**config.mk**
```make
export PLATFORM = asap7
export DESIGN_NAME = alu_rs
export DESIGN_NICKNAME = d
export VERILOG_FILES = /design/src/rtl/alu_rs.sv
export SDC_FILE = /design/constraint.sdc
export NUM_CORES = 1
export LEC_CHECK = 0
export CAP_MARGIN = 20
export CORE_MARGIN = 1
export CORE_UTILIZATION = 48
export CORNER = WC
export CTS_CLUSTER_DIAMETER = 40
export CTS_CLUSTER_SIZE = 25
export DETAILED_ROUTE_END_ITERATION = 16
export DONT_BUFFER_PORTS = 1
export PLACE_DENSITY = 0.71
export SLEW_MARGIN = 15
export SYNTH_ARGS = -nofsm -noshare
export SYNTH_HDL_FRONTEND = slang
export SYNTH_SLANG_ARGS = --single-unit
```
**constraint.sdc**
```tcl
# times in ps, capacitances in fF
create_clock -name clk -period 4550 [get_ports clk]
set_input_delay 455 -clock clk [delete_from_list [all_inputs] [get_ports clk]]
set_output_delay 455 -clock clk [all_outputs]
set_load 2 [all_outputs]
```
**src/rtl/alu_rs.sv**
```systemverilog
// rtl/alu_rs.sv - ALU reservation station, collapsing queue with CDB wakeup and oldest-ready issue
module alu_rs #(
    parameter int DEPTH = 4,
    parameter int TAG_W = 5
) (
    input  logic                       clk,
    input  logic                       rst,
    input  logic                       flush,
    input  logic                       disp_valid,
    output logic                       disp_ready,
    input  logic [15:0]                disp_pc,
    input  logic [3:0]                 disp_opcode,
    input  logic [15:0]                disp_opr1,
    input  logic [15:0]                disp_opr2,
    input  logic                       disp_opr1_rdy,
    input  logic                       disp_opr2_rdy,
    input  logic [TAG_W-1:0]           disp_tag1,
    input  logic [TAG_W-1:0]           disp_tag2,
    input  logic [TAG_W-1:0]           disp_rrf_dest,
    input  logic [1:0]                 disp_cz,
    input  logic                       disp_cmp,
    input  logic                       cdb_valid,
    input  logic [TAG_W-1:0]           cdb_tag,
    input  logic [15:0]                cdb_data,
    output logic [15:0]                pc_out,
    output logic [3:0]                 opcode_out,
    output logic [15:0]                opr1_out,
    output logic [15:0]                opr2_out,
    output logic [TAG_W-1:0]           rrf_dest_out,
    output logic [1:0]                 cz_out,
    output logic                       cmp_out,
    output logic                       valid_out,
    output logic [$clog2(DEPTH+1)-1:0] count
);

    localparam int CW = $clog2(DEPTH + 1);
    localparam int IW = $clog2(DEPTH);

    typedef struct packed {
        logic             busy;
        logic [15:0]      pc;
        logic [3:0]       opcode;
        logic [15:0]      opr1;
        logic [15:0]      opr2;
        logic             rdy1;
        logic             rdy2;
        logic [TAG_W-1:0] tag1;
        logic [TAG_W-1:0] tag2;
        logic [TAG_W-1:0] dest;
        logic [1:0]       cz;
        logic             cmp;
    } entry_t;

    entry_t          ent_q [DEPTH];
    entry_t          ent_w [DEPTH];
    entry_t          ent_d [DEPTH];
    entry_t          nent;
    logic            issue;
    logic [IW-1:0]   sel;
    logic            do_disp;
    logic [CW-1:0]   wr_idx;
    logic [CW-1:0]   count_d;

    assign disp_ready = (count != CW'(DEPTH));
    assign do_disp    = disp_valid && disp_ready;
    assign wr_idx     = issue ? count - CW'(1) : count;

    // Oldest-ready select, looking only at registered state so fresh wakeups wait a cycle
    always_comb begin
        issue = 1'b0;
        sel   = '0;
        for (int i = 0; i < DEPTH; i++) begin
            if (!issue && ent_q[i].busy && ent_q[i].rdy1 && ent_q[i].rdy2) begin
                issue = 1'b1;
                sel   = IW'(i);
            end
        end
    end

    // New entry from dispatch, with same-cycle CDB bypass for waiting operands
    always_comb begin
        nent        = '0;
        nent.busy   = 1'b1;
        nent.pc     = disp_pc;
        nent.opcode = disp_opcode;
        nent.opr1   = disp_opr1;
        nent.opr2   = disp_opr2;
        nent.rdy1   = disp_opr1_rdy;
        nent.rdy2   = disp_opr2_rdy;
        nent.tag1   = disp_tag1;
        nent.tag2   = disp_tag2;
        nent.dest   = disp_rrf_dest;
        nent.cz     = disp_cz;
        nent.cmp    = disp_cmp;
        if (cdb_valid && !disp_opr1_rdy && disp_tag1 == cdb_tag) begin
            nent.rdy1 = 1'b1;
            nent.opr1 = cdb_data;
        end
        if (cdb_valid && !disp_opr2_rdy && disp_tag2 == cdb_tag) begin
            nent.rdy2 = 1'b1;
            nent.opr2 = cdb_data;
        end
    end

    // Apply CDB wakeup in place, then collapse over the issued slot and append the dispatch
    always_comb begin
        for (int i = 0; i < DEPTH; i++) begin
            ent_w[i] = ent_q[i];
            if (cdb_valid && ent_q[i].busy && !ent_q[i].rdy1 && ent_q[i].tag1 == cdb_tag) begin
                ent_w[i].rdy1 = 1'b1;
                ent_w[i].opr1 = cdb_data;
            end
            if (cdb_valid && ent_q[i].busy && !ent_q[i].rdy2 && ent_q[i].tag2 == cdb_tag) begin
                ent_w[i].rdy2 = 1'b1;
                ent_w[i].opr2 = cdb_data;
            end
        end
        for (int i = 0; i < DEPTH; i++) begin
            ent_d[i] = ent_w[i];
            if (issue && i >= int'(sel)) begin
                ent_d[i] = (i < DEPTH - 1) ? ent_w[(i + 1) % DEPTH] : '0;
            end
            if (do_disp && wr_idx == CW'(i)) begin
                ent_d[i] = nent;
            end
        end
    end

    // Occupancy: dispatch and issue in the same cycle cancel out
    always_comb begin
        case ({do_disp, issue})
            2'b10:   count_d = count + CW'(1);
            2'b01:   count_d = count - CW'(1);
            default: count_d = count;
        endcase
    end

    // State and issued bundle registers; flush drops everything but leaves bundle fields as-is
    always_ff @(posedge clk or posedge rst) begin
        if (rst) begin
            for (int i = 0; i < DEPTH; i++) ent_q[i] <= '0;
            count        <= '0;
            valid_out    <= 1'b0;
            pc_out       <= '0;
            opcode_out   <= '0;
            opr1_out     <= '0;
            opr2_out     <= '0;
            rrf_dest_out <= '0;
            cz_out       <= '0;
            cmp_out      <= 1'b0;
        end else if (flush) begin
            for (int i = 0; i < DEPTH; i++) ent_q[i] <= '0;
            count     <= '0;
            valid_out <= 1'b0;
        end else begin
            for (int i = 0; i < DEPTH; i++) ent_q[i] <= ent_d[i];
            count     <= count_d;
            valid_out <= issue;
            if (issue) begin
                pc_out       <= ent_q[sel].pc;
                opcode_out   <= ent_q[sel].opcode;
                opr1_out     <= ent_q[sel].opr1;
                opr2_out     <= ent_q[sel].opr2;
                rrf_dest_out <= ent_q[sel].dest;
                cz_out       <= ent_q[sel].cz;
                cmp_out      <= ent_q[sel].cmp;
            end
        end
    end

endmodule

```
**asap7_excerpts/config.mk**
```make
# From asap7/config.mk (excerpt)
# The design's config.mk overrides what is set with ?=.
export DONT_USE_CELLS          = *x1p*_ASAP7* *xp*_ASAP7*
export DONT_USE_CELLS          += SDF* ICG*
export IO_PLACER_H             ?= M4
export IO_PLACER_V             ?= M5
export MIN_ROUTING_LAYER       ?= M2
export MIN_CLK_ROUTING_LAYER   ?= M4
export MAX_ROUTING_LAYER       ?= M7
```
**asap7_excerpts/tech.lef**
```lef
# From asap7/lef/asap7_tech_1x_201209.lef (excerpt)
LAYER M1
  TYPE ROUTING ;
  DIRECTION VERTICAL ;
  PITCH 0.036 ;
  WIDTH 0.018 ;
END M1
LAYER M2
  TYPE ROUTING ;
  DIRECTION HORIZONTAL ;
  WIDTH 0.018 ;
  PITCH 0.045 0.036 ;
END M2
LAYER M3
  TYPE ROUTING ;
  DIRECTION VERTICAL ;
  PITCH 0.036 ;
  WIDTH 0.018 ;
END M3
LAYER M4
  TYPE ROUTING ;
  DIRECTION HORIZONTAL ;
  PITCH 0.048 ;
  WIDTH 0.024 ;
END M4
LAYER M5
  TYPE ROUTING ;
  DIRECTION VERTICAL ;
  PITCH 0.048 ;
  WIDTH 0.024 ;
END M5
LAYER M6
  TYPE ROUTING ;
  DIRECTION HORIZONTAL ;
  PITCH 0.064 ;
  WIDTH 0.032 ;
END M6
LAYER M7
  TYPE ROUTING ;
  DIRECTION VERTICAL ;
  PITCH 0.064 ;
  WIDTH 0.032 ;
  TYPE ROUTING ;
  DIRECTION VERTICAL ;
END M7
# From asap7/lef/asap7sc7p5t_28_R_1x_220121a.lef (excerpt)
SITE asap7sc7p5t
  CLASS CORE ;
  SIZE 0.054 BY 0.270 ;
END asap7sc7p5t
```
**asap7_excerpts/setRC.tcl**
```tcl
# From asap7/setRC.tcl (excerpt)
# Resistance in kohm and capacitance in fF, per um of wire. Final timing uses extracted values instead.
set_layer_rc -layer M2 -resistance 4.62311E-02 -capacitance 1.84542E-01
set_layer_rc -layer M3 -resistance 3.63251E-02 -capacitance 1.53955E-01
set_layer_rc -layer M4 -resistance 2.03083E-02 -capacitance 1.89434E-01
set_layer_rc -layer M5 -resistance 1.93005E-02 -capacitance 1.71593E-01
set_layer_rc -layer M6 -resistance 1.18619E-02 -capacitance 1.76146E-01
set_layer_rc -layer M7 -resistance 1.25311E-02 -capacitance 1.47030E-01
set_wire_rc -signal -resistance 3.23151E-02 -capacitance 1.73323E-01
set_wire_rc -clock -resistance 5.13971E-02 -capacitance 1.44549E-01
```
**asap7_excerpts/cells.lib**
```liberty
/* An excerpt, not the whole library; the values are those that the flow read. It holds, for a
   selection of cell families, the type with the most instances after synthesis (run 1). Some cells
   of the worst setup path after synthesis (run 1) are included. Delay tables are given for some
   arcs of that path, cut to the rows and columns near its slews and loads. Of an arc's conditions,
   only those that set its delay on the path are kept. The other tables are samples, cut to their
   first index points. All files have the units and conditions of the first. Everything else is left
   out. */
/* asap7/lib/NLDM/asap7sc7p5t_AO_RVT_SS_nldm_211120.lib.gz */
library (asap7sc7p5t_AO_RVT_SS_nldm_211120) {
  delay_model : table_lookup;
  capacitive_load_unit (1,ff);
  leakage_power_unit : "1pW";
  time_unit : "1ps";
  voltage_unit : "1V";
  input_threshold_pct_fall : 50;
  input_threshold_pct_rise : 50;
  nom_temperature : 100;
  nom_voltage : 0.63;
  output_threshold_pct_fall : 50;
  output_threshold_pct_rise : 50;
  slew_lower_threshold_pct_fall : 10;
  slew_lower_threshold_pct_rise : 10;
  slew_upper_threshold_pct_fall : 90;
  slew_upper_threshold_pct_rise : 90;
  operating_conditions (PVT_0P63V_100C) {
    process : 1;
    temperature : 100;
    voltage : 0.63;
  }
  lu_table_template (delay_template_7x7_x1) {
    variable_1 : input_net_transition;
    variable_2 : total_output_net_capacitance;
  }
  cell (AO33x2_ASAP7_75t_R) {
    area : 0.1458;
    pin (Y) {
      direction : output;
      function : "(A1 * A2 * A3) + (B1 * B2 * B3)";
      timing () {
        related_pin : "A3";
        timing_sense : positive_unate;
        timing_type : combinational;
        when : "(A1 * A2 * B1 * B2 * !B3)";
        cell_fall (delay_template_7x7_x1) {
          index_1 ("10, 20, 40");
          index_2 ("1.44, 2.88");
          values ( \
            "64.4219, 71.0413", \
            "67.1486, 73.7626", \
            "72.1296, 78.7347" \
          );
        }
      }
    }
    pin (A1) {
      direction : input;
      capacitance : 0.457158;
      rise_capacitance : 0.454522;
      fall_capacitance : 0.457158;
    }
    pin (A2) {
      direction : input;
      capacitance : 0.395074;
      rise_capacitance : 0.395074;
      fall_capacitance : 0.392174;
    }
    pin (A3) {
      direction : input;
      capacitance : 0.428775;
      rise_capacitance : 0.428775;
      fall_capacitance : 0.424403;
    }
    pin (B1) {
      direction : input;
      capacitance : 0.49015;
      rise_capacitance : 0.49015;
      fall_capacitance : 0.490097;
    }
    pin (B2) {
      direction : input;
      capacitance : 0.432394;
      rise_capacitance : 0.432394;
      fall_capacitance : 0.427358;
    }
    pin (B3) {
      direction : input;
      capacitance : 0.453133;
      rise_capacitance : 0.453133;
      fall_capacitance : 0.447244;
    }
  }
}
/* asap7/lib/NLDM/asap7sc7p5t_INVBUF_RVT_SS_nldm_220122.lib.gz */
library (asap7sc7p5t_INVBUF_RVT_SS_nldm_211120) {
  lu_table_template (delay_template_7x7_x1) {
    variable_1 : input_net_transition;
    variable_2 : total_output_net_capacitance;
  }
  power_lut_template (power_template_7x7_x1) {
    variable_1 : input_transition_time;
    variable_2 : total_output_net_capacitance;
  }
  cell (BUFx2_ASAP7_75t_R) {
    area : 0.0729;
    leakage_power () {
      value : 1885.9;
    }
    pin (Y) {
      direction : output;
      function : "A";
      internal_power () {
        related_pin : "A";
        rise_power (power_template_7x7_x1) {
          index_1 ("5, 10, 20");
          index_2 ("1.44, 2.88");
          values ( \
            "0.136934, 0.143171", \
            "0.135041, 0.141069", \
            "0.130876, 0.135984" \
          );
        }
      }
    }
    pin (A) {
      direction : input;
      capacitance : 0.5065;
      rise_capacitance : 0.5065;
      fall_capacitance : 0.506375;
    }
  }
  cell (BUFx3_ASAP7_75t_R) {
    area : 0.08748;
    pin (Y) {
      direction : output;
      function : "A";
      timing () {
        related_pin : "A";
        timing_sense : positive_unate;
        timing_type : combinational;
        cell_fall (delay_template_7x7_x1) {
          index_1 ("5, 10");
          index_2 ("5.76, 11.52");
          values ( \
            "33.8516, 43.8214", \
            "35.4588, 45.4512" \
          );
        }
      }
    }
    pin (A) {
      direction : input;
      capacitance : 0.587707;
      rise_capacitance : 0.587656;
      fall_capacitance : 0.587707;
    }
  }
  cell (INVx1_ASAP7_75t_R) {
    area : 0.04374;
    leakage_power () {
      value : 707.158;
    }
    pin (Y) {
      direction : output;
      function : "!A";
    }
    pin (A) {
      direction : input;
      capacitance : 0.578766;
      rise_capacitance : 0.578766;
      fall_capacitance : 0.578112;
    }
  }
}
/* asap7/lib/NLDM/asap7sc7p5t_OA_RVT_SS_nldm_211120.lib.gz */
library (asap7sc7p5t_OA_RVT_SS_nldm_211120) {
  lu_table_template (delay_template_7x7_x1) {
    variable_1 : input_net_transition;
    variable_2 : total_output_net_capacitance;
  }
  cell (OA21x2_ASAP7_75t_R) {
    area : 0.10206;
    pin (Y) {
      direction : output;
      function : "(A1 * B) + (A2 * B)";
      timing () {
        related_pin : "A2";
        timing_sense : positive_unate;
        timing_type : combinational;
        cell_fall (delay_template_7x7_x1) {
          index_1 ("20, 40");
          index_2 ("1.44, 2.88, 5.76");
          values ( \
            "40.2472, 45.5464, 54.2292", \
            "46.4492, 51.7218, 60.1648" \
          );
        }
      }
    }
    pin (A1) {
      direction : input;
      capacitance : 0.513005;
      rise_capacitance : 0.508331;
      fall_capacitance : 0.513005;
    }
    pin (A2) {
      direction : input;
      capacitance : 0.542924;
      rise_capacitance : 0.542924;
      fall_capacitance : 0.542145;
    }
    pin (B) {
      direction : input;
      capacitance : 0.531608;
      rise_capacitance : 0.531608;
      fall_capacitance : 0.525547;
    }
  }
}
/* asap7/lib/NLDM/asap7sc7p5t_SEQ_RVT_SS_nldm_220123.lib */
library (asap7sc7p5t_SEQ_RVT_SS_nldm_220123) {
  power_lut_template (passive_power_template_7x1) {
    variable_1 : input_transition_time;
  }
  cell (DFFASRHQNx1_ASAP7_75t_R) {
    area : 0.37908;
    leakage_power () {
      value : 4004.39;
    }
    pin (QN) {
      direction : output;
      function : "IQN";
    }
    pin (CLK) {
      direction : input;
      capacitance : 0.433982;
      rise_capacitance : 0.433982;
      fall_capacitance : 0.433396;
      internal_power () {
        when : "(!D * !RESETN * !SETN * !QN)";
        rise_power (passive_power_template_7x1) {
          index_1 ("5, 10");
          values ( \
            "0.212268, 0.210696" \
          );
        }
      }
    }
    pin (D) {
      direction : input;
      capacitance : 0.527811;
      rise_capacitance : 0.527811;
      fall_capacitance : 0.521693;
    }
    pin (RESETN) {
      direction : input;
      capacitance : 0.704025;
      rise_capacitance : 0.704025;
      fall_capacitance : 0.701066;
    }
    pin (SETN) {
      direction : input;
      capacitance : 1.02641;
      rise_capacitance : 1.02641;
      fall_capacitance : 1.0259;
    }
    ff (IQN,IQNN) {
      clear : "!SETN";
      clocked_on : "CLK";
      next_state : "!D";
      preset : "!RESETN";
    }
  }
}
/* asap7/lib/NLDM/asap7sc7p5t_SIMPLE_RVT_SS_nldm_211120.lib.gz */
library (asap7sc7p5t_SIMPLE_RVT_SS_nldm_211120) {
  lu_table_template (delay_template_7x7_x1) {
    variable_1 : input_net_transition;
    variable_2 : total_output_net_capacitance;
  }
  cell (AND5x1_ASAP7_75t_R) {
    area : 0.11664;
    pin (Y) {
      direction : output;
      function : "(A * B * C * D * E)";
      timing () {
        related_pin : "E";
        timing_sense : positive_unate;
        timing_type : combinational;
        cell_rise (delay_template_7x7_x1) {
          index_1 ("10, 20");
          index_2 ("5.76, 11.52");
          values ( \
            "92.8957, 130.662", \
            "94.8604, 132.645" \
          );
        }
      }
    }
    pin (A) {
      direction : input;
      capacitance : 0.481024;
      rise_capacitance : 0.479277;
      fall_capacitance : 0.481024;
    }
    pin (B) {
      direction : input;
      capacitance : 0.433086;
      rise_capacitance : 0.433086;
      fall_capacitance : 0.423627;
    }
    pin (C) {
      direction : input;
      capacitance : 0.431762;
      rise_capacitance : 0.431762;
      fall_capacitance : 0.420615;
    }
    pin (D) {
      direction : input;
      capacitance : 0.431474;
      rise_capacitance : 0.431474;
      fall_capacitance : 0.420947;
    }
    pin (E) {
      direction : input;
      capacitance : 0.469494;
      rise_capacitance : 0.469494;
      fall_capacitance : 0.456673;
    }
  }
  cell (NAND2x1_ASAP7_75t_R) {
    area : 0.08748;
    pin (Y) {
      direction : output;
      function : "(!A) + (!B)";
      timing () {
        related_pin : "A";
        timing_sense : negative_unate;
        timing_type : combinational;
        cell_fall (delay_template_7x7_x1) {
          index_1 ("20, 40, 80");
          index_2 ("2.88, 5.76");
          values ( \
            "24.5065, 37.1576", \
            "29.7093, 42.6", \
            "37.6811, 52.6073" \
          );
        }
      }
    }
    pin (A) {
      direction : input;
      capacitance : 0.924899;
      rise_capacitance : 0.924899;
      fall_capacitance : 0.89242;
    }
    pin (B) {
      direction : input;
      capacitance : 0.924444;
      rise_capacitance : 0.924352;
      fall_capacitance : 0.924444;
    }
  }
  cell (NOR2x1_ASAP7_75t_R) {
    area : 0.08748;
    pin (Y) {
      direction : output;
      function : "(!A * !B)";
      timing () {
        related_pin : "B";
        timing_sense : negative_unate;
        timing_type : combinational;
        cell_rise (delay_template_7x7_x1) {
          index_1 ("10, 20, 40");
          index_2 ("0.72, 1.44, 2.88");
          values ( \
            "13.4956, 18.2622, 27.5688", \
            "16.5138, 21.2471, 30.6211", \
            "20.4932, 26.8619, 36.9603" \
          );
        }
      }
    }
    pin (A) {
      direction : input;
      capacitance : 0.940205;
      rise_capacitance : 0.913092;
      fall_capacitance : 0.940205;
    }
    pin (B) {
      direction : input;
      capacitance : 0.955654;
      rise_capacitance : 0.955654;
      fall_capacitance : 0.953931;
    }
  }
}
```
# --- Cells and area after synthesis (run 1), for the excerpt's cell types ---
synth_cell_usage:
  columns: ["lib_cell", "count", "area_um2"]
  rows:
  - ["DFFASRHQNx1", 356, 134.952]
  - ["BUFx2", 285, 20.776]
  - ["INVx1", 258, 11.285]
  - ["OA21x2", 143, 14.595]
  - ["NAND2x1", 120, 10.498]
  - ["NOR2x1", 71, 6.211]
  - ["BUFx3", 40, 3.499]
  - ["AND5x1", 4, 0.467]
  - ["AO33x2", 2, 0.292]
  - ["types not in the excerpt (32)", 1288, 139.268]
  - ["total", 2567, 341.843]

# --- Worst setup path after synthesis (run 1), arc by arc ---
# Ideal clock, no wire load.
synth_launch:
  path_type: "input -> register"
  port_arrival_ps: 455.0
synth_arcs:
  columns: ["lib_cell", "arc", "edge_in_out", "in_slew_ps", "fanout", "load_fF", "cell_delay_ps"]
  rows:
  - ["BUFx3", "A->Y", "fall->fall", 0.0, 10, 8.62, 37.2]
  - ["XOR2x2", "B->Y", "fall->rise", 35.6, 1, 0.47, 54.4]
  - ["AND5x1", "E->Y", "rise->rise", 14.0, 5, 3.67, 80.0]
  - ["NAND2x1", "A->Y", "rise->fall", 65.8, 8, 3.64, 38.6]
  - ["BUFx2", "A->Y", "fall->fall", 44.6, 10, 4.45, 50.3]
  - ["AO33x2", "A3->Y", "fall->fall", 29.8, 1, 0.54, 65.5]
  - ["OA21x2", "A2->Y", "fall->fall", 20.2, 1, 0.95, 38.5]
  - ["NOR2x1", "B->Y", "fall->rise", 15.6, 1, 0.53, 13.9]
synth_capture:
  arrival_ps: 833.3
  required_ps: 4513.3
  slack_ps: 3679.9

==> results of run 1 <==
[cell families after synthesis]
| logic type | count (synthesis) | synth area share (%) |
|---|---|---|
| compound gates | 870 | 29.24 |
| xor+xnor | 43 | 2.017 |
| buf+inv | 595 | 10.96 |
| flops | 356 | 39.48 |
| other cells | 1 | 0.01280 |
| simple gates | 702 | 18.30 |
[layout make-up]
cell class / count / area (sq um) / share of cell area [%]
Clock inverter: 2 / 0.7873 / 0.2244
Tie cell: 356 / 15.57 / 4.438
Multi-Input combinational cell: 1615 / 169.4 / 48.29
Timing Repair Buffer: 61 / 6.240 / 1.778
Tap cell: 246 / 7.173 / 2.044
Sequential cell: 356 / 135.0 / 38.46
Clock buffer: 18 / 5.336 / 1.521
Inverter: 258 / 11.39 / 3.245
[power breakdown]
| part | leakage, nW | internal (mW) | switching, mW |
|---|---|---|---|
| logic | 2890 | 0.0255 | 0.0308 |
| registers | 724 | 0.0676 | 0.00990 |
| clock network | 125 | 0.0201 | 0.0249 |
| total | 3730 | 0.113 | 0.0657 |
[layer usage]
layer | part of all wire (%) | routed length (microns) | up-vias | GRT usage, %
M3 | 49 | 4591 | 2508 | 27.18
M4 | 15 | 1424 | 256 | 3.367
M7 | 0 | 0 | - | 0
M5 | 3.7 | 342 | 3 | 2.763
M6 | 0.011 | 1 | 0 | 0
M1 | - | - | 8753 | -
M2 | 32 | 2970 | 14560 | 31.16
[registers in the layout, indices dropped and copies added (netlist names)]
signal        count
rrf_dest_out      5
opr2_out         16
valid_out         1
opcode_out        4
cz_out            2
cmp_out           1
opr1_out         16
pc_out           16
ent_q           292
count             3
[final timing paths]
path,end,start,cells after the start
min in group asynchronous,opr1_out[11],rst,1
worst min register to register,ent_q[246],ent_q[246],1
worst min-delay path,ent_q[246],ent_q[246],1
worst max-delay path,ent_q[283],disp_valid,9
worst max register to register,ent_q[283],ent_q[218],10
max in group asynchronous,ent_q[81],rst,3
[cell usage after synthesis, drive strengths merged]
cell	instances
AND3	166
OR2	38
BUF	337
AOI22	1
OA22	18
XNOR2	7
OAI22	86
AO31	1
OR4	5
OAI21	33
AO221	48
AND4	21
NOR2	72
XOR2	36
AND2	132
OA33	2
OA222	1
NAND2	121
AO21	193
INV	258
AO33	2
AND5	4
OR3	136
AOI21	65
AOI211	15
DFFASRHQN	356
TIEHI	1
NAND3	3
OA21	143
NOR3	4
AO32	71
AO22	29
OA211	162
[placed cells by master (no fill, tap or decap), drive strengths merged, types with 18 or more instances in the layout]
cell / netlist / layout
BUF: 337 / 79
AND2: 132 / 132
OA22: 18 / 18
OA211: 162 / 162
AOI21: 65 / 65
NOR2: 72 / 72
AND3: 166 / 166
INV: 258 / 258
AND4: 21 / 21
OA21: 143 / 143
AO21: 193 / 193
OAI21: 33 / 33
AO32: 71 / 71
OR2: 38 / 38
OAI22: 86 / 86
NAND2: 121 / 121
AO22: 29 / 29
XOR2: 36 / 36
AO221: 48 / 48
TIEHI: 1 / 356
DFFASRHQN: 356 / 356
OR3: 136 / 136
[worst reg2reg max path, stage delays in order (launching register included)]
cell and delay [ps]:
DFFASRHQNx1 120, OA33x2 157, AND3x1 67, OR4x1 88
BUFx3 55, BUFx4f 44, BUFx5 76, BUFx2 114
OA211x2 116, AO21x1 36, AND2x2 30
==> impl_metrics.yaml, run 1 <==
sta:
  whs_ps: 82.88
  slew_viol_final: 0
  timing.final.hold_violations: 0
  fin_ws_ps: 3634
  period_needed_ps: 915.8
  tightest_slew_ps: 270.8
  finalSetupViolations: 0
  finalCritPeriodShare_pct: 20.13
  finalSetupTns_ps: 0
  max_freq_mhz: 1092
  relSlewSlack_pct: 15.39
  rsz0062_at_grt: "no"
  fin_worst_skew_ps: 16.50
pwr:
  p_per_area_nw_per_um2: 520.5
  p_leak_nw: 3734
  finalPower_mw: 0.1826
  ir_drop_v: 0.0003076
route:
  drc: 0
  vias: 26080
  wire_per_inst_microns: 3.204
  wirelength_microns: 9329
  ant_nets: 0
  dr.pass1.iters: 6
  first_iter_violations: 927
  vias_per_cell: 8.957
synthesis:
  ys_seq_elements: 356
  synth_cell_types: 41
  synth_area_leaders: "DFFASRHQNx1, BUFx2, OA211x2"
  synth.top_cell.area_share_pct: 39.48
  syn_area_per_cell_sq_um: 0.1332
  synth.cell_area_sq_um: 341.8
  synth_top_area_cell: "DFFASRHQNx1"
  yosys_warnings: 1
  yosysSeqAreaShare_pct: 39.48
  syn_inst: 2567
layout:
  layout-drive-gt1-share_pct: 24.04
  area_delta_synth_final_pct: 2.644
  num-fill-cells: 3596
  final_area_sq_um: 350.9
  layout.nets: 2764
  final_core_util_pct: 49.81
  stdcell_count: 2912
  diodes: 0
clocking:
  htree_levels: 1
  hold_buffers: 0
  root_buffer: "BUFx8"
  clock_latency_ps: 135
  cts_buffers: 18
  cts_setup_buffers: 0
  clock_sinks: 356
  clk_path_buf_depth: 3
  ctsResizeCount: 0
  clk_pin_slew_ps: 27
  cts_tree: "done"
grt:
  gr-total-overflow: 0
  grt_max_degree: 101
  grt_pass1_vias: 22940
  grt_pass1_wl_microns: 13790
  grt_usage_pct: 13.18
run:
  max_cap_viol_count: 0
setup_path:
  cp-start-kind: "input pin"
  path_cells: "NAND2x1 -> OR4x1 -> BUFx3 -> BUFx4f -> BUFx5 -> BUFx2 -> OA211x2 -> AO21x1 -> AND2x2"
  cp_top_family: "buffers and inverters"
  slowest_stage: "BUFx2"
  cp.arrival_ps: 1034
  ff2ff_setup_slack_ps: 3637
  cp_num_buf_inv: 4
  worst_ep_required_time_ps: 4668
  crit_type: "input pin to flip-flop"
  endpoint_kind: "flip-flop"
  cp_max_fo: 39
  crit_path_max_incr_delay_ps: 107
status:
  status: "finished clean"
placement:
  io_buffers: 0
  dp_cells: 2882
  hpwl_microns: 5762
  routabilityCongestion: 0.6051
  placed_area_sq_um: 342.8
  post-place-ws_ps: 3481
floorplanning:
  core_sq_um: 704.4
  die_h_microns: 28.69
  num_io_pins: 163
  initial_core_util_pct: 48.53
  die_w_microns: 28.69
  rows: 98
  die_area_sq_um: 822.9
worst_hold_path:
  hold_path_class: "flip-flop to flip-flop"
Power figures use the tool's default switching activity.
==> run 2, diff against run 1 <==
- ABC_AREA: default -> 1
- PLACE_DENSITY: 0.71 -> 0.74
- clock period: 4550 -> 740 ps (I/O delays scaled with it)
==> run 2 against run 1 <==
Compared with the run above:
- critical endpoint is now ent_q[127]
- flip-flop and latch count unchanged
- combinational power rose to 11 times the previous value
- clock skew grew 0.14 ps
- clock power increased to 6.3 times the previous value
- first-iteration DRC count is 41% lower
- highest routed layer is now M7
- hold slack got worse by 77 ps
==> impl_metrics.yaml, run 2 <==
status:
  status: "finished clean"
synthesis:
  yosys_warnings: 1
  synth_area_leaders: "DFFASRHQNx1, OAI21x1, NAND2x1"
  syn_inst: 2961
  syn_area_per_cell_sq_um: 0.1321
  synth.cell_area_sq_um: 391.0
  synth.top_cell.area_share_pct: 34.51
  synth_common_cells: "NAND2x1, OAI21x1, DFFASRHQNx1"
  synth_top_area_cell: "DFFASRHQNx1"
  synth_cell_types: 30
  ys.flop_type: "DFFASRHQNx1"
  yosysMostFrequentCell: "NAND2x1"
  ys_seq_elements: 356
  yosysSeqAreaShare_pct: 34.51
  async_reset_ff_share_pct: 100.0
layout:
  diodes: 0
  final_core_util_pct: 52.13
  largest_reg_flops: 292
  area_delta_synth_final_pct: 7.775
  final_common_cell: "NAND2x1"
  layout.nets: 3409
  final_area_sq_um: 421.4
  regArea_sq_um: 135.0
  multi_input_area_sq_um: 223.0
  largest-register: "ent_q"
  layout_common_cells: "NAND2x1, OAI21x1, DFFASRHQNx1, TIEHIx1, AO21x1"
  num-fill-cells: 4248
  layout-drive-gt1-share_pct: 13.92
sta:
  fin_ws_ps: 25.20
  slew_viol_final: 0
  finalSetupTns_ps: 0
  max_freq_mhz: 1399
  rsz0062_at_grt: "no"
  fin_worst_skew_ps: 16.64
  timing.final.hold_violations: 0
  relSlewSlack_pct: 18.37
  whs_ps: 6.045
  finalCritPeriodShare_pct: 96.59
  period_needed_ps: 714.8
  finalSetupViolations: 0
  tightest_slew_ps: 261.2
worst_hold_path:
  hold_path_class: "input pin to flip-flop"
  worstHoldStart: "cdb_data[2]"
  holdPathEnd: "ent_q[257]"
  holdPathStages: 4
clocking:
  htree_levels: 1
  cts_setup_buffers: 0
  clock_sinks: 356
  clk_path_buf_depth: 3
  cts_buffers: 18
  root_buffer: "BUFx8"
  cts_tree: "done"
  clock_latency_ps: 135
  clk_pin_slew_ps: 27
placement:
  placed_area_sq_um: 402.9
  io_buffers: 0
  hpwl_microns: 6815
  post-place-ws_ps: 29.02
  routabilityCongestion: 0.6166
setup_path:
  worst_ep_required_time_ps: 852
  slowest_stage: "BUFx3"
  worst_r2r_endpoint: "ent_q[127]"
  rr_worst_depth: 9
  ff2ff_setup_slack_ps: 25
  cp.arrival_ps: 827
  crit_type: "flip-flop to flip-flop"
  cp_max_fo: 39
  path_cells: "NOR3x1 -> NOR2x2 -> AO21x1 -> AOI22x1 -> BUFx3 -> AOI21x1 -> BUFx5 -> NAND2x1 -> OAI21x1"
  crit_path_max_incr_delay_ps: 132
  cp-start-kind: "flip-flop"
  timing.rr.start: "ent_q[291]"
  cp_top_family: "buffers and inverters"
  cp_num_buf_inv: 2
  endpoint_kind: "flip-flop"
route:
  vias: 29300
  wirelength_microns: 10700
  wl_m4_microns: 1777
  drc: 0
  first_iter_violations: 543
  ant_nets: 0
  wire_per_inst_microns: 2.993
  route.m3.wl_microns: 5072
  drt-m2-wl_microns: 3535
  vias_per_cell: 8.198
  dr.pass1.iters: 4
pwr:
  p_leak_nw: 4189
  ir_drop_v: 0.002757
  p_per_area_nw_per_um2: 3443
floorplanning:
  initial_core_util_pct: 48.37
  die_w_microns: 30.54
  num_io_pins: 163
  die_h_microns: 30.54
  rows: 105
  core_sq_um: 808.3
  die_area_sq_um: 932.8
grt:
  grt_usage_pct: 13.46
  grt_pass1_vias: 25310
  grt_pass1_wl_microns: 15600
  grt_max_degree: 147
  gr-total-overflow: 0
run:
  max_cap_viol_count: 0
[run 2: layout make-up]
type | instances | area share [%]
Multi-Input combinational cell | 2053 | 52.93
Clock inverter | 1 | 0.09688
Inverter | 295 | 3.162
Tie cell | 356 | 3.695
Clock buffer | 19 | 1.342
Timing Repair Buffer | 230 | 4.916
Sequential cell | 356 | 32.02
Timing Repair inverter | 1 | 0.01384
Tap cell | 263 | 1.820
[run 2: worst max path at each step]
stage / from / endpoint / cells after the start
6_report: ent_q[291] / ent_q[127] / 9
5_1_grt: ent_q[291] / ent_q[127] / 9
4_1_cts: ent_q[291] / ent_q[100] / 11
3_5_place_dp: ent_q[291] / ent_q[100] / 11
3_3_place_gp: ent_q[291] / ent_q[102] / 11
2_1_floorplan: rst / cmp_out / 1
[run 2: kinds of logic (layout without fill, tap and decap cells)]
family	count (synthesis)	count (layout)	share of synthesized area, %
AOI/OAI and AO/OA	1084	1084	30.86
xor gates and xnor gates	49	49	2.010
buffers and inverters	551	546	8.446
DFF	356	356	34.51
other	1	356	0.01119
and+or+nand+nor	920	920	24.16
[run 2: worst min-delay path, delay by kind of cell]
family / cells / cell delay (ps)
AO/OA/AOI/OAI: 3 / 53
AND/OR/NAND/NOR: 1 / 31
[run 2: report_power, final]
part | switching, mW | internal, mW
clock | 0.156 | 0.129
sequential | 0.0519 | 0.457
combinational | 0.423 | 0.229
[run 2: per-layer routing]
metal  vias up  share of wire (%)  track usage, %
M1       10120                  -               -
M6           4              0.056               0
M3        2643                 47           26.64
M7           -             0.0093               0
M4         240                 17           3.997
M2       16280                 33           32.90
M5          14                2.8           2.380
[run 2: timing repair]
| item | 4_1_cts | 5_1_grt |
|---|---|---|
| endpoints found under the hold margin | 345 | 19 |
| setup endpoints to repair | 0 | 9 |
| hold buffers | 133 | 3 |
[run 2: per-stage QoR]
step / cells / total power, mW
global route: 3574 / 1.497
CTS: 3565 / 1.437
floorplan: 3316 / 1.073
global placement: 3409 / 1.133
finish: 3574 / 1.451
detailed placement: 3412 / 1.138
==> run 3, diff against run 2 <==
- CELL_PAD_IN_SITES_DETAIL_PLACEMENT: default -> 0
- CELL_PAD_IN_SITES_GLOBAL_PLACEMENT: default -> 1
- CORE_UTILIZATION: 48 -> 47
- PLACE_DENSITY: 0.74 -> 0.85
==> run 3 against run 2 <==
Compared with the run above:
- register-to-register slack hardly changed
- via count increased by 0.39%
- largest cell class unchanged
- wire length up 2.5%
- cell count up 0.34%
- flip-flop and latch count did not move
- utilization shrank 0.92 points
- combinational power down 0.9%
- highest routed layer is now M6
- global-route usage grew 0.074 points
- first-iteration DRC count increased by 10%
- clock power is essentially flat
- sequential share of layout area about the same
- setup slack got worse by 0.78 ps
==> impl_metrics.yaml, run 3 (synthesis gave the netlist of run 2 again) <==
floorplanning:
  die_h_microns: 30.84
  rows: 106
  initial_core_util_pct: 47.47
  die_w_microns: 30.84
  die_area_sq_um: 951.3
  core_sq_um: 823.7
  num_io_pins: 163
setup_path:
  cp_num_buf_inv: 2
  crit_start: "ent_q[291]"
  rr_worst_depth: 10
  cp-start-kind: "flip-flop"
  crit_top_cell: "OAI21x1"
  cp-endpoint: "ent_q[73]"
  cp_max_fo: 30
  slowest_stage: "DFFASRHQNx1"
  cp.arrival_ps: 805
  worst_r2r_endpoint: "ent_q[73]"
  cp_top_family: "simple AND/OR/NAND/NOR gates"
  endpoint_kind: "flip-flop"
  worst_ep_required_time_ps: 829
  crit_cells: 10
  path_cells: "NOR3x1 -> NOR2x2 -> NAND2x2 -> NOR2x1 -> OAI21x1 -> INVx4 -> BUFx4 -> NAND3x1 -> OAI21x1 -> OAI21x1"
  crit_type: "flip-flop to flip-flop"
  crit_path_max_incr_delay_ps: 120
  ff2ff_setup_slack_ps: 24
  timing.rr.start: "ent_q[291]"
sta:
  max_freq_mhz: 1397
  rsz0062_at_grt: "no"
  tightest_slew_ps: 284.1
  fin_worst_skew_ps: 16.49
  whs_ps: 2.236
  finalSetupTns_ps: 0
  period_needed_ps: 715.6
  timing.final.hold_violations: 0
  slew_viol_final: 0
  finalSetupViolations: 0
  finalCritPeriodShare_pct: 96.70
  relSlewSlack_pct: 11.21
clocking:
  clk_path_buf_depth: 3
  cts_buffers: 18
  clock_latency_ps: 134
  htree_levels: 1
  clk_pin_slew_ps: 28
  root_buffer: "BUFx8"
  clock_sinks: 356
  cts_tree: "done"
pwr:
  p_comb_share_pct: 45.0
  finalPower_mw: 1.446
  clkPwrFrac_pct: 19.8
  ir_drop_v: 0.001915
  seqPwrFrac_pct: 35.2
  p_sw_share_pct: 43.60
  p_leak_nw: 4186
  p_per_area_nw_per_um2: 3427
  p_switching_mw: 0.6304
  power.internal_mw: 0.8112
worst_hold_path:
  hold_path_class: "input pin to flip-flop"
route:
  first_iter_violations: 599
  vias: 29410
  wire_per_inst_microns: 3.058
  dr.pass1.iters: 4
  wirelength_microns: 10970
  drc: 0
  ant_nets: 0
  vias_per_cell: 8.202
run:
  max_cap_viol_count: 0
placement:
  hpwl_microns: 6899
  routabilityCongestion: 0.6011
  io_buffers: 0
  dp_cells: 3418
grt:
  grt_max_degree: 180
  gr-total-overflow: 0
  grt_pass1_vias: 25370
  grt_pass1_wl_microns: 16010
  grt_usage_pct: 13.54
layout:
  stdcell_count: 3586
  largest_reg_flops: 292
  final_core_util_pct: 51.21
  area_delta_synth_final_pct: 7.887
  num-fill-cells: 4355
  final_common_cell: "NAND2x1"
  largest-register: "ent_q"
  diodes: 0
  layout.nets: 3418
  layout-drive-gt1-share_pct: 14.19
  layout_common_cells: "NAND2x1, OAI21x1, DFFASRHQNx1, TIEHIx1, AO21x1"
status:
  status: "finished clean"
==> run 3: layout make-up <==
cell class              count  area, sq um  share of cell area, %
repair buffers            240        21.10                  5.001
clock buffers              19        5.657                  1.341
multi-input cells        2053        223.0                  52.87
tie cells                 356        15.57                  3.691
clock inverters             1       0.4082                0.09678
well taps                 266        7.757                  1.839
inverters                 295        13.36                  3.166
flip-flops and latches    356        135.0                  31.99
==> run 3: through the flow <==
| stage | cell area [sq um] | setup WS (ps) |
|---|---|---|
| 2_1_floorplan | 406.6 | 103.1 |
| 3_3_place_gp | 403.1 | 38.43 |
| 3_5_place_dp | 403.1 | 21.29 |
| 4_1_cts | 419.6 | 5.679 |
| 5_1_grt | 421.8 | 1.510 |
| 6_report | 421.8 | 24.42 |
==> run 3: worst reg2reg max path, stage by stage (launching register included) <==
cell and delay (ps):
DFFASRHQNx1 120, NOR3x1 61, NOR2x2 62, NAND2x2 52
NOR2x1 26, OAI21x1 57, INVx4 54, BUFx4 113
NAND3x1 80, OAI21x1 27, OAI21x1 22
==> run 3: what timing repair did <==
action                                  in CTS  in global routing
endpoints found under the hold margin      348                 12
setup buffers                                0                  0
hold buffers                               140                  3
endpoints found under the setup margin       0                 42
==> run 3: how the worst min path moves through the flow <==
stage | start | to | slack (ps) | cells after the start
after floorplan | ent_q[3] | ent_q[3] | 88 | 1
after global placement | rst | rrf_dest_out[3] | 73 | 1
after detailed placement | rst | valid_out | 71 | 1
after CTS | disp_opcode[1] | ent_q[53] | 0.1 | 3
after global routing | cdb_data[1] | ent_q[240] | 0.7 | 4
final | disp_opr2[7] | ent_q[27] | 2 | 5
==> run 3: power groups by stage <==
| stage | logic [mW] | registers (mW) | clock network, mW |
|---|---|---|---|
| 2_1_floorplan | 0.562 | 0.510 | 0 |
| 3_3_place_gp | 0.621 | 0.515 | 0 |
| 3_5_place_dp | 0.624 | 0.516 | 0 |
| 4_1_cts | 0.647 | 0.509 | 0.285 |
| 5_1_grt | 0.682 | 0.514 | 0.297 |
| 6_report | 0.650 | 0.509 | 0.286 |
==> run 3: layer usage <==
metal | global-route usage [%] | vias up | wire, microns
M1 | - | 10140 | -
M2 | 32.95 | 16480 | 3760
M3 | 26.76 | 2562 | 5190
M4 | 4.336 | 227 | 1732
M5 | 2.254 | 4 | 277
M6 | 0 | 0 | 4
M7 | 0 | - | 0
